--- src/rtl/comar_pkg.sv ---
// Shared constants, state encoding and single-step LFSR helper for COMAR mask generators.
package comar_pkg;

  localparam int unsigned LFSR_W        = 32;
  localparam int unsigned TAP_A         = 31;
  localparam int unsigned TAP_B         = 21;
  localparam int unsigned TAP_C         = 1;
  localparam int unsigned TAP_D         = 0;
  localparam int unsigned MASKS_PER_AND = 6;

  typedef enum logic [1:0] {
    UNSEEDED = 2'd0,
    WARMUP   = 2'd1,
    RUN      = 2'd2
  } state_t;

  // One Fibonacci shift: feedback enters at bit 0.
  function automatic logic [LFSR_W-1:0] lfsr_step1(input logic [LFSR_W-1:0] s);
    return {s[LFSR_W-2:0], s[TAP_A] ^ s[TAP_B] ^ s[TAP_C] ^ s[TAP_D]};
  endfunction

endpackage

--- src/rtl/comar_lfsr_step.sv ---
// Pure combinational N-step unrolled LFSR next-state.
//   s        : current LFSR state
//   s_next_c : state after N shifts
module comar_lfsr_step
  import comar_pkg::*;
#(
  parameter int unsigned N = 6
) (
  input  logic [LFSR_W-1:0] s,
  output logic [LFSR_W-1:0] s_next_c
);

  always_comb begin
    logic [LFSR_W-1:0] acc;
    acc = s;
    for (int i = 0; i < int'(N); i++) begin
      acc = lfsr_step1(acc);
    end
    s_next_c = acc;
  end

endmodule

--- src/rtl/comar_mask_gen.sv ---
// Fresh-randomness source for one COMAR 2-share AND gadget.
//   clk, rst_n : clock, async active-low reset
//   seed, seed_valid, seed_ready : seed handshake
//   en         : gadget consumes r and the LFSR advances one 6-step block
//   r          : six masks, taken straight from LFSR flops
//   common_out : registered parity of r[5:2] from the previous enabled cycle
//   mask_valid : r/common_out carry usable randomness
module comar_mask_gen
  import comar_pkg::*;
#(
  parameter int unsigned        WARMUP_CYCLES = 16,
  parameter logic [LFSR_W-1:0]  ZERO_SEED_SUB = 32'h0000_0001
) (
  input  logic                     clk,
  input  logic                     rst_n,
  input  logic [LFSR_W-1:0]        seed,
  input  logic                     seed_valid,
  output logic                     seed_ready,
  input  logic                     en,
  output logic [MASKS_PER_AND-1:0] r,
  output logic                     common_out,
  output logic                     mask_valid
);

  localparam int unsigned CNT_W = (WARMUP_CYCLES > 0) ? $clog2(WARMUP_CYCLES + 1) : 1;

  state_t            state, state_n;
  logic [LFSR_W-1:0] lfsr, lfsr_n, lfsr_adv, seed_eff;
  logic [CNT_W-1:0]  warm_cnt, warm_n;
  logic              common_n;
  logic              accept;

  comar_lfsr_step #(.N(MASKS_PER_AND)) u_step (
    .s        (lfsr),
    .s_next_c (lfsr_adv)
  );

  // State and datapath registers; mask_valid/seed_ready are flops decoded from next state.
  always_ff @(posedge clk or negedge rst_n) begin
    if (!rst_n) begin
      state      <= UNSEEDED;
      lfsr       <= '0;
      warm_cnt   <= '0;
      common_out <= 1'b0;
      mask_valid <= 1'b0;
      seed_ready <= 1'b1;
    end else begin
      state      <= state_n;
      lfsr       <= lfsr_n;
      warm_cnt   <= warm_n;
      common_out <= common_n;
      mask_valid <= (state_n == RUN);
      seed_ready <= (state_n != WARMUP);
    end
  end

  // Each r bit is an independent AND of one LFSR flop with the registered valid bit.
  assign r = lfsr[MASKS_PER_AND-1:0] & {MASKS_PER_AND{mask_valid}};

  // Next-state and datapath update.
  always_comb begin
    state_n  = state;
    lfsr_n   = lfsr;
    warm_n   = warm_cnt;
    common_n = common_out;
    accept   = seed_valid & seed_ready;
    seed_eff = (seed == '0) ? ZERO_SEED_SUB : seed;

    case (state)
      UNSEEDED, RUN: begin
        if (accept) begin
          // Reseed wins over en: the presented r is not consumed.
          lfsr_n   = seed_eff;
          warm_n   = CNT_W'(WARMUP_CYCLES);
          common_n = 1'b0;
          state_n  = (WARMUP_CYCLES > 0) ? WARMUP : RUN;
        end else if (state == RUN && en) begin
          lfsr_n   = lfsr_adv;
          common_n = ^lfsr[MASKS_PER_AND-1:2];
        end
      end
      WARMUP: begin
        lfsr_n = lfsr_adv;
        warm_n = warm_cnt - CNT_W'(1);
        if (warm_cnt == CNT_W'(1)) begin
          state_n = RUN;
        end
      end
      default: state_n = UNSEEDED;
    endcase
  end

endmodule

--- config.mk ---
export PLATFORM = asap7
export DESIGN_NAME = comar_mask_gen
export DESIGN_NICKNAME = d
export VERILOG_FILES = /design/src/rtl/comar_pkg.sv /design/src/rtl/comar_lfsr_step.sv /design/src/rtl/comar_mask_gen.sv
export SDC_FILE = /design/constraint.sdc
export NUM_CORES = 1
export LEC_CHECK = 0
export BUFFER_PORTS_ARGS = -buffer_cell BUFx2_ASAP7_75t_R
export CAP_MARGIN = 20
export CORE_MARGIN = 1.5
export CORE_UTILIZATION = 43
export CORNER = TC
export DETAILED_ROUTE_END_ITERATION = 6
export PLACE_DENSITY = 0.68
export RECOVER_POWER = 100
export SYNTH_ARGS = -nofsm -noshare
export SYNTH_HDL_FRONTEND = slang
export SYNTH_SLANG_ARGS = --single-unit
export TNS_END_PERCENT = 100
--- constraint.sdc ---
# times in ps, capacitances in fF
create_clock -name clk -period 290 [get_ports clk]
set_input_delay 43.5 -clock clk [delete_from_list [all_inputs] [get_ports clk]]
set_output_delay 43.5 -clock clk [all_outputs]
set_load 0.5 [all_outputs]
Word level (Yosys, flattened, before mapping)
Cells that the tools add are included.
{"block": "op_classes", "n_eq_ne": 7, "reduce_logical": 10, "n_mux": 11, "bitwise": 20, "n_addsub": 1}
{"cell": "32-bit two-way mux", "count": 3}
{"cell": "32-bit case mux with 2 select lines", "count": 1}
{"cell": "32-bit zero test", "count": 1}
{"cell": "1-bit XOR", "count": 18}
{"cell": "5-bit case mux with 2 select lines", "count": 1}
{"cell": "6-bit AND", "count": 1}
{"cell": "2-bit AND reduction", "count": 3}
{"cell": "5-bit by 1-bit equality test with 1-bit output, second input constant", "count": 1}
{"cell": "5-bit two-way mux", "count": 1}
{"cell": "5-bit by 1-bit subtractor with 5-bit output, second input constant", "count": 1}
{"cell": "2-bit equality test, second input constant", "count": 2}
{"cell": "2-bit two-way mux", "count": 2}
{"cell": "2-bit case mux with 2 select lines", "count": 1}
{"cell": "2-bit nonzero test", "count": 2}
{"cell": "4-bit XOR reduction", "count": 1}
{"cell": "3-bit != test, second input constant", "count": 1}
{"cell": "2-bit by 1-bit equality test with 1-bit output, second input constant", "count": 1}
{"cell": "2-bit zero test", "count": 1}
{"cell": "1-bit two-way mux", "count": 2}
{"cell": "2-bit by 1-bit != test with 1-bit output, second input constant", "count": 1}
{"cell": "2-bit != test, second input constant", "count": 1}
{"cell": "2-bit OR reduction", "count": 1}
{"cell": "1-bit AND", "count": 1}
{"cell": "1-bit logical AND", "count": 1}
{"block": "totals", "in_bits": 36, "elab_cells": 55, "ff_bits": 42, "output_inout_bits": 9}

Longest topological paths before layout
Gate-level depths: netlist of run 1.
{"block": "logic_depth", "ltp_word": 11, "mapped_depth": 9, "depth_no_buf": 6}

Cells and area by module
A second synthesis of run 1 with hierarchy kept.
{"block": "unflattened", "hier_cells": 322, "area_unflattened_um2": 45.694}
{"mod": "comar_mask_gen", "area_each_um2": 40.984, "seq_area_each_um2": 15.542, "cells_each": 279, "instances": 1}
{"mod": "comar_lfsr_step", "area_each_um2": 4.709, "seq_area_each_um2": 0.000, "cells_each": 43, "instances": 1}

Least setup slack after synthesis of run 1
No wires, ideal clock.
{"block": "synth_timing", "kind": "register to register", "startpoint": "register state[0]", "endpoint": "register lfsr[16]", "arrival_time_ps": 245.5, "setup_ps": 25.8, "path_stages_with_launch": 7, "slack_ps": 18.7, "n_path_buf": 2, "synth_period_minus_slack_ps": 271.3, "cell_sequence": "DFFASRHQNx1 -> AND3x1 -> BUFx3 -> OR3x1 -> BUFx2 -> OA211x2 -> AOI21x1"}
{"block": "synth_between", "elab_chain_len": 4}
{"item": "from (decl)", "line": "comar_mask_gen.sv:27", "text": "state_t state, state_n;"}
{"item": "from (signal assigned)", "line": "comar_mask_gen.sv:48", "text": "state <= state_n;"}
{"item": "2-bit equality test / 2-bit zero test (equally long branches)", "line": "comar_mask_gen.sv:69, comar_mask_gen.sv:77"}
{"item": "2-bit OR reduction / 1-bit logical AND (equally long branches)", "line": "comar_mask_gen.sv:69, comar_mask_gen.sv:77"}
{"item": "3-bit != test (no source line) / 2-bit nonzero test (equally long branches)"}
{"item": "2-bit AND reduction (no source line)"}
{"item": "to (signal assigned)", "line": "comar_mask_gen.sv:49", "text": "lfsr <= lfsr_n;"}
{"item": "to (decl)", "line": "comar_mask_gen.sv:28", "text": "logic [LFSR_W-1:0] lfsr, lfsr_n, lfsr_adv, seed_eff;"}
Several ways; a longest one is shown, not always the timed one.
A chain may end at the register's enable or synchronous reset.

Final worst setup path of run 1
{"block": "layout_timing", "startpoint": "register state[0]", "endpoint": "register lfsr[1]"}
The elaborated chain is that of the path after synthesis.

==> metrics.md, run 1 <==
| Metric | Value |
|---|---|
| Avg Cell Area, Syn | between 0.15 and 0.2 um2 |
| Hold crit path type | in2async |
| Via density | roughly 6.5 |
| Post-synthesis cell type count | 31 |
| TritonCTS Buffers | 5 |
| Post-detail-place hpwl | 586 um |
| Slew headroom | a little over two fifths |
| Commonest non-fill, non-tap cell in the layout | BUFx2 |
| Post-Layout Inst Area | around 43 um2 |
| Placed insts | 385 |
| Number of diodes | 0 |
| Primary FF master, synth | DFFASRHQNx1 |
| Vias in the first global route | about 2,500 |
| DR vias | 2,573 |
| Max Freq | ~3600 MHz |
| Total Routing Usage GR | 6.37% |
| Crit path DAT | ~330 ps |
| Gr ovfl total | 0 |
| Starting Density | around 44% |
| Number of I/O port buffers | between 40 and 50 |
| Share of layout cells above drive strength 1 | 37.9% |
| Unrepaired setup endpoints after global routing | false |
| Core Area | between 80 and 90 um2 |
| CP Depth | 6 |
| CTS Sinks | just over 40 |
| Worst Reg2Reg Path Length in Cells | 6 |
| Register area share after synthesis | 43.4% |
| Die width | between 10 and 15 um |
| Synth area leaders | DFFASRHQNx1 43%, OA211x2 9.8%, AOI21x1 8.5% |
| CP startpoint kind | flip-flop |
| Final setup viols | 0 |
| CP max-delay cell | DFFASRHQNx1 |
| Synth top area share | 43.4% |
| Drt total wl | ~770 um |
| First-pass detailed-route iteration total | 4 |
| Max-Cap Viols | 0 |
| Commonest cells after routing, fill and taps aside | 54 x BUFx2, 41 x DFFASRHQNx1, 41 x TIEHIx1 |
| Crit path cell chain | NOR2x2 > NOR2x1 > BUFx4f > OR4x1 > OA211x2 > AO22x2 |
| Synth async-reset ratio | 100% |
| Pin count of the biggest net entering global routing | 42 |
| Cells after Synth | approximately 240 |
| Routed Antenna Nets | 0 |
| Final worst path period need | between 200 and 300 ps |
| Total die area | roughly 150 um2 |
| Yosys warns | 1 |
| Area growth from synthesis to layout | 20.7% |
| CTS tree | built |
| CTS Buffer Depth | 2 |
| Worst-Skew Late Latency | about 55 ps |
| 1st-iter DRT viols | 66 |
| Peak supply drop | slightly below 8 mV |
| Clock skew | about 5.5 ps |
| Leading area contributor after synthesis | DFFASRHQNx1 |
| CP endpoint kind | flip-flop |
| Slew of the pin with the lowest slew margin | around 180 ps |
| Critical path class | reg2reg |
| H-tree depth | 2 |
| Mapped cell area | ~36 um2 |
| # nets final | roughly 360 |
| Row Count | 33 |
| Global-route wire length before repair | approximately 1200 um |
| Setup TNS | 0 ps |
| Post-DP Area | roughly 43 um2 |
| Tcrit/Tclk final | 95.6% |
| Routed wire per std cell | 1.95 um |
| Root Buffer | BUFx2 |
| WP buf/inv | 1 |
| CP Max Fanout | 21 |
| Yosys reg bits | between 40 and 50 |
| Hold buffer count at cts | 0 |
| Outcome | finished clean |
| Leakage | roughly 28 nW |
| CP required | about 350 ps |
| CP peak stage delay | ~86 ps |
| DIE HEIGHT | between 10 and 15 um |
| Gpl congestion | 0.531 |
| Final Hold Fails | 0 |
| Setup Fix Bufs, Post-CTS | 0 |
| Finished Layout Cells | 393 |
| # IOs | between 40 and 50 |
| Pwr Density | around 30,000 mW/mm2 |
| Crit path max-delay family | simple AND/OR/NAND/NOR gates |
| # DRC | 0 |
| Final-report max-slew violation count | 0 |
| Clock-pin slew on the worst setup and hold paths | 42 ps |
## per-stage QoR
stage	power, mW	setup slack, ps	util (%)	hold slack (ps)
finish	1.31	12.7	53.5	16.8
global route	1.36	3.85	53.5	16.7
CTS	1.31	15.9	53.6	20.3
detailed placement	1.23	19.9	52.8	57.3
global placement	1.22	22.8	52.8	56.6
floorplan	1.12	18.7	-	16.8
## cells in the mapped netlist, types with 2 or more instances
| cell type | instances |
|---|---|
| AND4x1 | 2 |
| BUFx6f | 3 |
| BUFx2 | 7 |
| OR3x1 | 8 |
| OAI21x1 | 2 |
| AND3x1 | 5 |
| BUFx3 | 4 |
| OR2x2 | 2 |
| OR5x1 | 3 |
| NAND2x1 | 28 |
| DFFASRHQNx1 | 41 |
| INVx1 | 16 |
| NOR2x1 | 9 |
| XOR2x2 | 5 |
| XNOR2x1 | 3 |
| AO21x1 | 9 |
| OA211x2 | 30 |
| AOI21x1 | 26 |
| XNOR2x2 | 12 |
| OR4x1 | 7 |
| OA21x2 | 5 |
## what timing repair did
item	in CTS	in global routing
setup endpoints to repair	0	4
resized for setup	0	2
hold endpoints to repair	0	0
## worst paths after layout
kind                               start         end  slack (ps)
worst max-delay path            state[0]     lfsr[1]          13
worst min-delay path               rst_n    lfsr[27]          17
worst max register to register  state[0]     lfsr[1]          13
worst min register to register  lfsr[11]    lfsr[11]          54
max in group asynchronous          rst_n  seed_ready         198
min in group clk                seed[13]    lfsr[13]          23
## flip-flops by register name, indices dropped and copies added (netlist names)
register / count
lfsr: 32
warm_cnt: 5
common_out: 1
mask_valid: 1
seed_ready: 1
state: 1
## layer usage
layer	wire length (um)	GRT usage, %
M3	401	13.2
M7	0	0
M6	0	0
M4	51	1.28
M2	268	13.7
M5	47	2.78
## cells by family (layout without fill, tap and decap cells)
kind of cell | after synthesis | count (layout) | share of synthesized area (%)
AO/OA/AOI/OAI | 75 | 75 | 23.7
AND/OR/NAND/NOR | 67 | 67 | 17.3
flip-flops | 41 | 41 | 43.4
buffers and inverters | 33 | 83 | 6.39
XOR/XNOR | 20 | 20 | 9.08
other | 1 | 41 | 0.122
## area by class of cell
type / instances / area, um2
tie: 41 / 1.79
sequential: 41 / 15.5
clock buffer: 6 / 0.437
fill: 480 / 37.6
multi-input combinational: 162 / 17.9
inverter: 18 / 0.875
clock inverter: 2 / 0.175
timing repair buffer: 57 / 4.55
tap: 66 / 1.92
## where the power goes
group	switching (mW)	internal [mW]
combinational	0.370	0.470
sequential	0.0810	0.304
clock	0.0589	0.0247
Note: power is estimated with default switching activity, not from simulation.
==> inputs of run 2 (changes only) <==
--- a/config.mk
+++ b/config.mk
@@ -7,12 +7,12 @@
 export LEC_CHECK = 0
 export BUFFER_PORTS_ARGS = -buffer_cell BUFx2_ASAP7_75t_R
 export CAP_MARGIN = 20
-export CORE_MARGIN = 1.5
 export CORE_UTILIZATION = 43
 export CORNER = TC
 export DETAILED_ROUTE_END_ITERATION = 6
 export PLACE_DENSITY = 0.68
 export RECOVER_POWER = 100
+export SETUP_SLACK_MARGIN = 50.0
 export SYNTH_ARGS = -nofsm -noshare
 export SYNTH_HDL_FRONTEND = slang
 export SYNTH_SLANG_ARGS = --single-unit
==> metrics.md, run 2 (synthesis gave the netlist of run 1 again) <==
| Metric | Value |
|---|---|
| Outcome | finished clean |
| DIE HEIGHT | approximately 11 um |
| Final-report max-slew violation count | 0 |
| Unrepaired setup endpoints after global routing | true |
| Slew headroom | approximately 61% |
| Gpl congestion | 0.559 |
| CP required | 326 ps |
| WP buf/inv | 1 |
| Clock skew | 5.68 ps |
| CTS tree | built |
| Total Routing Usage GR | 7.81% |
| CP endpoint kind | flip-flop |
| # nets final | between 300 and 400 |
| Number of I/O port buffers | 44 |
| Die width | around 11 um |
| Worst reg2reg setup slack | about 17 ps |
| Core Area | 80.8 um2 |
| Post-Layout Inst Area | roughly 45 um2 |
| # DRC | 0 |
| Pin count of the biggest net entering global routing | 31 |
| Final setup viols | 0 |
| Pwr Density | slightly above 30,000 mW/mm2 |
| Setup ws final | approximately 17 ps |
| Clock-pin slew on the worst setup and hold paths | approximately 39 ps |
| Crit path cell chain | AND3x1 > OR3x1 > BUFx2 > OA211x2 > AOI21x1 |
| H-tree depth | 2 |
| Post-DP Area | roughly 43 um2 |
| Vias in the first global route | 2,542 |
| 1st-iter DRT viols | 55 |
| Tcrit/Tclk final | about 94% |
| CTS Buffer Depth | 2 |
| Area of the multi-input gates | 18.0 um2 |
| Starting Density | between 40 and 50% |
| Global-route wire length before repair | ~1200 um |
| CP peak stage delay | around 86 ps |
| TritonCTS Buffers | 5 |
| Setup TNS | 0 ps |
| Row Count | 33 |
| Routed Antenna Nets | 0 |
| Leakage | around 31 nW |
| Max Freq | 3660 MHz |
| Root Buffer | BUFx2 |
| FF+latch area | 15.5 um2 |
| CP startpoint kind | flip-flop |
| Crit path max-delay family | flip-flops |
| CTS Sinks | 41 |
| Slew of the pin with the lowest slew margin | around 120 ps |
| Share of layout cells above drive strength 1 | 41.6% |
| Routed wire per std cell | between 1.5 and 2 um |
| Commonest non-fill, non-tap cell in the layout | BUFx2 |
| Fillers | 438 |
| Crit path DAT | roughly 310 ps |
| Via density | between 6 and 7 |
| First-pass detailed-route iteration total | 4 |
| Drt total wl | about 770 um |
| Max reg flops | 32 |
| FF-to-FF End | lfsr[30] |
| Worst Reg2Reg Path Length in Cells | 5 |
| Peak supply drop | 8.72 mV |
| DR vias | roughly 2,700 |
| Commonest cells after routing, fill and taps aside | 58 x BUFx2, 41 x DFFASRHQNx1, 41 x TIEHIx1 |
| CP Max Fanout | 8 |
| Hold crit path type | in2async |
| Worst-Skew Late Latency | approximately 55 ps |
| Post-detail-place hpwl | approximately 570 um |
| CP max-delay cell | DFFASRHQNx1 |
| Number of diodes | 0 |
| Max-Cap Viols | 0 |
| Area growth from synthesis to layout | 26.3% |
| # IOs | 45 |
| Final worst path period need | 273 ps |
| Critical path class | reg2reg |
| Biggest register | lfsr |
| Largest regs | lfsr x32, warm_cnt x5 |
| R2r startpoint | state[0] |
| Gr ovfl total | 0 |
| Final Hold Fails | 0 |
| Setup slack at placement | ~23 ps |
| Total die area | approximately 120 um2 |
[run 2: layout make-up]
class                      instances  share of cell area [%]
clock buffer                       8                    1.87
sequential                        41                    34.4
tie                               41                    3.97
multi-input combinational        162                    39.8
timing repair buffer              74                    13.8
tap                               66                    4.26
inverter                          18                    1.93
[run 2: metal layers]
layer  GRT usage [%]  vias up  wire (um)
M3              16.3      160        396
M1                 -      995          -
M7                 0        -          0
M5              2.95        0         38
M2              17.5     1516        285
M6                 0        0          0
M4              1.24       44         53
[run 2: power breakdown]
| group | internal (mW) | total [mW] | switching [mW] | leakage (nW) |
|---|---|---|---|---|
| logic | 0.523 | 0.912 | 0.390 | 23.0 |
| registers | 0.304 | 0.384 | 0.0797 | 7.43 |
| clock network | 0.0497 | 0.104 | 0.0540 | 1.02 |
| total | 0.876 | 1.40 | 0.524 | 31.5 |
[run 2: what timing repair did]
| action | in CTS | in global routing |
|---|---|---|
| hold buffers | 0 | 0 |
| endpoints found under the hold margin | 0 | 0 |
| gates cloned | 2 | 1 |
| gates resized for setup | 11 | 3 |
| setup buffers | 8 | 4 |
| pin swaps | 5 | 9 |
| endpoints found under the setup margin | 41 | 41 |
[run 2: per-stage QoR]
step	total power, mW	utilization, %	cells	hold slack (ps)
floorplan	1.12	-	277	16.8
global placement	1.22	53.0	387	56.1
detailed placement	1.23	53.0	387	56.9
CTS	1.38	55.6	405	4.81
global route	1.45	56.0	410	5.03
finish	1.40	56.0	410	3.18
[run 2: worst max-delay path by stage]
stage	start	end	slack [ps]	cells past startpoint
2_1_floorplan	state[0]	lfsr[26]	21	6
3_3_place_gp	mask_valid	lfsr[19]	26	7
3_5_place_dp	mask_valid	lfsr[1]	23	7
4_1_cts	mask_valid	lfsr[2]	27	7
5_1_grt	state[0]	lfsr[6]	8	5
6_report	state[0]	lfsr[30]	17	5
==> inputs of run 3 (changes only) <==
--- a/config.mk
+++ b/config.mk
@@ -7,10 +7,12 @@
 export LEC_CHECK = 0
 export BUFFER_PORTS_ARGS = -buffer_cell BUFx2_ASAP7_75t_R
 export CAP_MARGIN = 20
+export CELL_PAD_IN_SITES_DETAIL_PLACEMENT = 0
+export CELL_PAD_IN_SITES_GLOBAL_PLACEMENT = 1
 export CORE_UTILIZATION = 43
 export CORNER = TC
 export DETAILED_ROUTE_END_ITERATION = 6
-export PLACE_DENSITY = 0.68
+export PLACE_DENSITY = 0.8
 export RECOVER_POWER = 100
 export SETUP_SLACK_MARGIN = 50.0
 export SYNTH_ARGS = -nofsm -noshare
==> metrics.md, run 3 (synthesis gave the netlist of run 1 again) <==
| Metric | Value |
|---|---|
| Outcome | finished clean |
| Routed Antenna Nets | 0 |
| Routed wire per std cell | around 1.9 um |
| Flop pwr share | 28.4% |
| Max Freq | roughly 3700 MHz |
| # DRC | 0 |
| Max reg flops | 32 |
| Cell mode on critical path | OA21x2 |
| Biggest register | lfsr |
| CP max-delay cell | DFFASRHQNx1 |
| Final-report max-slew violation count | 0 |
| First-pass detailed-route iteration total | 4 |
| Fillers | 466 |
| Critical path class | reg2reg |
| CTS Buffer Depth | 2 |
| DR vias | 2,692 |
| FF+latch area | between 15 and 20 um2 |
| Global-route wire length before repair | approximately 1300 um |
| Gpl congestion | approximately 0.55 |
| R2r startpoint | mask_valid |
| Placed insts | between 300 and 400 |
| Root Buffer | BUFx2 |
| Largest regs | lfsr x32, warm_cnt x5 |
| Total Routing Usage GR | under 10% |
| Clock-pin slew on the worst setup and hold paths | just under 40 ps |
| Post-DP Area | between 40 and 50 um2 |
| Clock skew | around 6 ps |
| Share of layout cells above drive strength 1 | between 40% and 50% |
| Commonest cells after routing, fill and taps aside | 53 x BUFx2, 41 x DFFASRHQNx1, 41 x TIEHIx1 |
| Via density | roughly 6.6 |
| # nets final | around 380 |
| Tcrit/Tclk final | 94.5% |
| DIE HEIGHT | 11.1 um |
| Clock network power share | under 10% |
| Worst-Skew Late Latency | 56 ps |
| Die width | 11.1 um |
| Peak supply drop | between 8 and 9 mV |
| Drt total wl | roughly 800 um |
| CP endpoint kind | flip-flop |
| Pwr Density | roughly 30,000 mW/mm2 |
| Gr ovfl total | 0 |
| Starting Density | roughly 44% |
| Post-Layout Inst Area | ~45 um2 |
| Row Count | 33 |
| Int Pwr | around 0.84 mW |
| Finished Layout Cells | approximately 410 |
| Switching fraction of total power | about 39% |
| Setup TNS | 0 ps |
| Final worst path period need | around 270 ps |
| Area of the multi-input gates | between 15 and 20 um2 |
| CTS tree | built |
| Vias in the first global route | 2,546 |
| # IOs | between 40 and 50 |
| Max-Cap Viols | 0 |
| Crit path cell chain | INVx5 > AND3x2 > OR3x1 > BUFx6f > OA21x2 > OA21x2 > AO21x1 |
| Commonest non-fill, non-tap cell in the layout | BUFx2 |
| Area growth from synthesis to layout | 26.3% |
| CTS Sinks | 41 |
| Tot Pwr | approximately 1.4 mW |
| Post-detail-place hpwl | ~580 um |
| Unrepaired setup endpoints after global routing | true |
| CP startpoint kind | flip-flop |
| Crit. Startpoint | mask_valid |
| 1st-iter DRT viols | between 50 and 60 |
| Final Hold Fails | 0 |
| Hold crit path type | in2async |
| Pin count of the biggest net entering global routing | 31 |
| Slew headroom | 58.4% |
| Logic pwr share | 64.9% |
| TritonCTS Buffers | 5 |
| Core Area | approximately 81 um2 |
| Slew of the pin with the lowest slew margin | 133 ps |
| CP required | roughly 330 ps |
| Sw power | about 0.53 mW |
| Crit path DAT | about 320 ps |
| Total die area | roughly 120 um2 |
| CP peak stage delay | ~80 ps |
| H-tree depth | 2 |
| Number of I/O port buffers | 44 |
| Hold_ws | around 11 ps |
| CP Max Fanout | 16 |
| Number of diodes | 0 |
| Final setup viols | 0 |
| Leakage | between 30 and 40 nW |
==> run 3: changes by cell type in the layout (fill, tap and decap cells not counted), moves of 2 or more <==
cell / before / now
BUFx2: 58 / 53
NOR2x1: 8 / 3
NOR2x2: 2 / 7
BUFx3: 13 / 15
BUFx6f: 6 / 4
INVx3: 1 / 3
==> run 3: cell type report <==
cell class / instances / share of cell area (%)
multi-input cells: 162 / 40.4
tie cells: 41 / 3.97
clock buffers: 6 / 1.26
flip-flops and latches: 41 / 34.4
repair buffers: 71 / 13.5
clock inverters: 2 / 0.322
inverters: 18 / 1.93
well taps: 66 / 4.26
==> run 3: metrics by stage <==
step	worst slack, ps	utilization, %
2_1_floorplan	20.6	-
3_3_place_gp	23.7	52.9
3_5_place_dp	22.0	52.9
4_1_cts	23.9	55.3
5_1_grt	9.62	55.9
6_report	16.1	55.9
==> run 3: critical path: cells and delay by family, from the launching register on <==
family | cells | cell delay, ps
AO/OA/AOI/OAI | 3 | 60
buffers and inverters | 2 | 49
flip-flops | 1 | 81
AND/OR/NAND/NOR | 2 | 69
==> run 3: worst paths after layout <==
path,endpoint,slack [ps],cells past startpoint
setup / recovery,lfsr[2],16,7
hold / removal,warm_cnt[1],11,3
setup reg to reg,lfsr[2],16,7
hold reg to reg,lfsr[10],54,1
max in group asynchronous,lfsr[5],180,4
min in group clk,lfsr[8],23,4
==> run 3: power groups by stage <==
stage	clock (mW)	sequential, mW	combinational [mW]
4_1_cts	0.0939	0.383	0.884
3_3_place_gp	0	0.391	0.832
6_report	0.0919	0.387	0.885
2_1_floorplan	0	0.382	0.735
3_5_place_dp	0	0.392	0.839
5_1_grt	0.0986	0.393	0.923
==> run 3: repair_timing <==
item                                    CTS  global route
hold buffers                              3             0
setup buffers                             4             1
resized for setup                        14            14
pin swaps                                10             0
cloned                                    4             0
endpoints found under the hold margin    11             0
endpoints found under the setup margin   41            41
==> run 3: routing by layer <==
| layer | share of wire (%) | wire length, um | vias up | global-route usage [%] |
|---|---|---|---|---|
| M2 | 38 | 296 | 1504 | 18.4 |
| M3 | 48 | 380 | 158 | 15.8 |
| M4 | 8.3 | 65 | 41 | 2.25 |
| M7 | 0 | 0 | - | 0 |
| M1 | - | - | 989 | - |
| M6 | 0 | 0 | 0 | 0 |
| M5 | 5.5 | 43 | 0 | 3.15 |
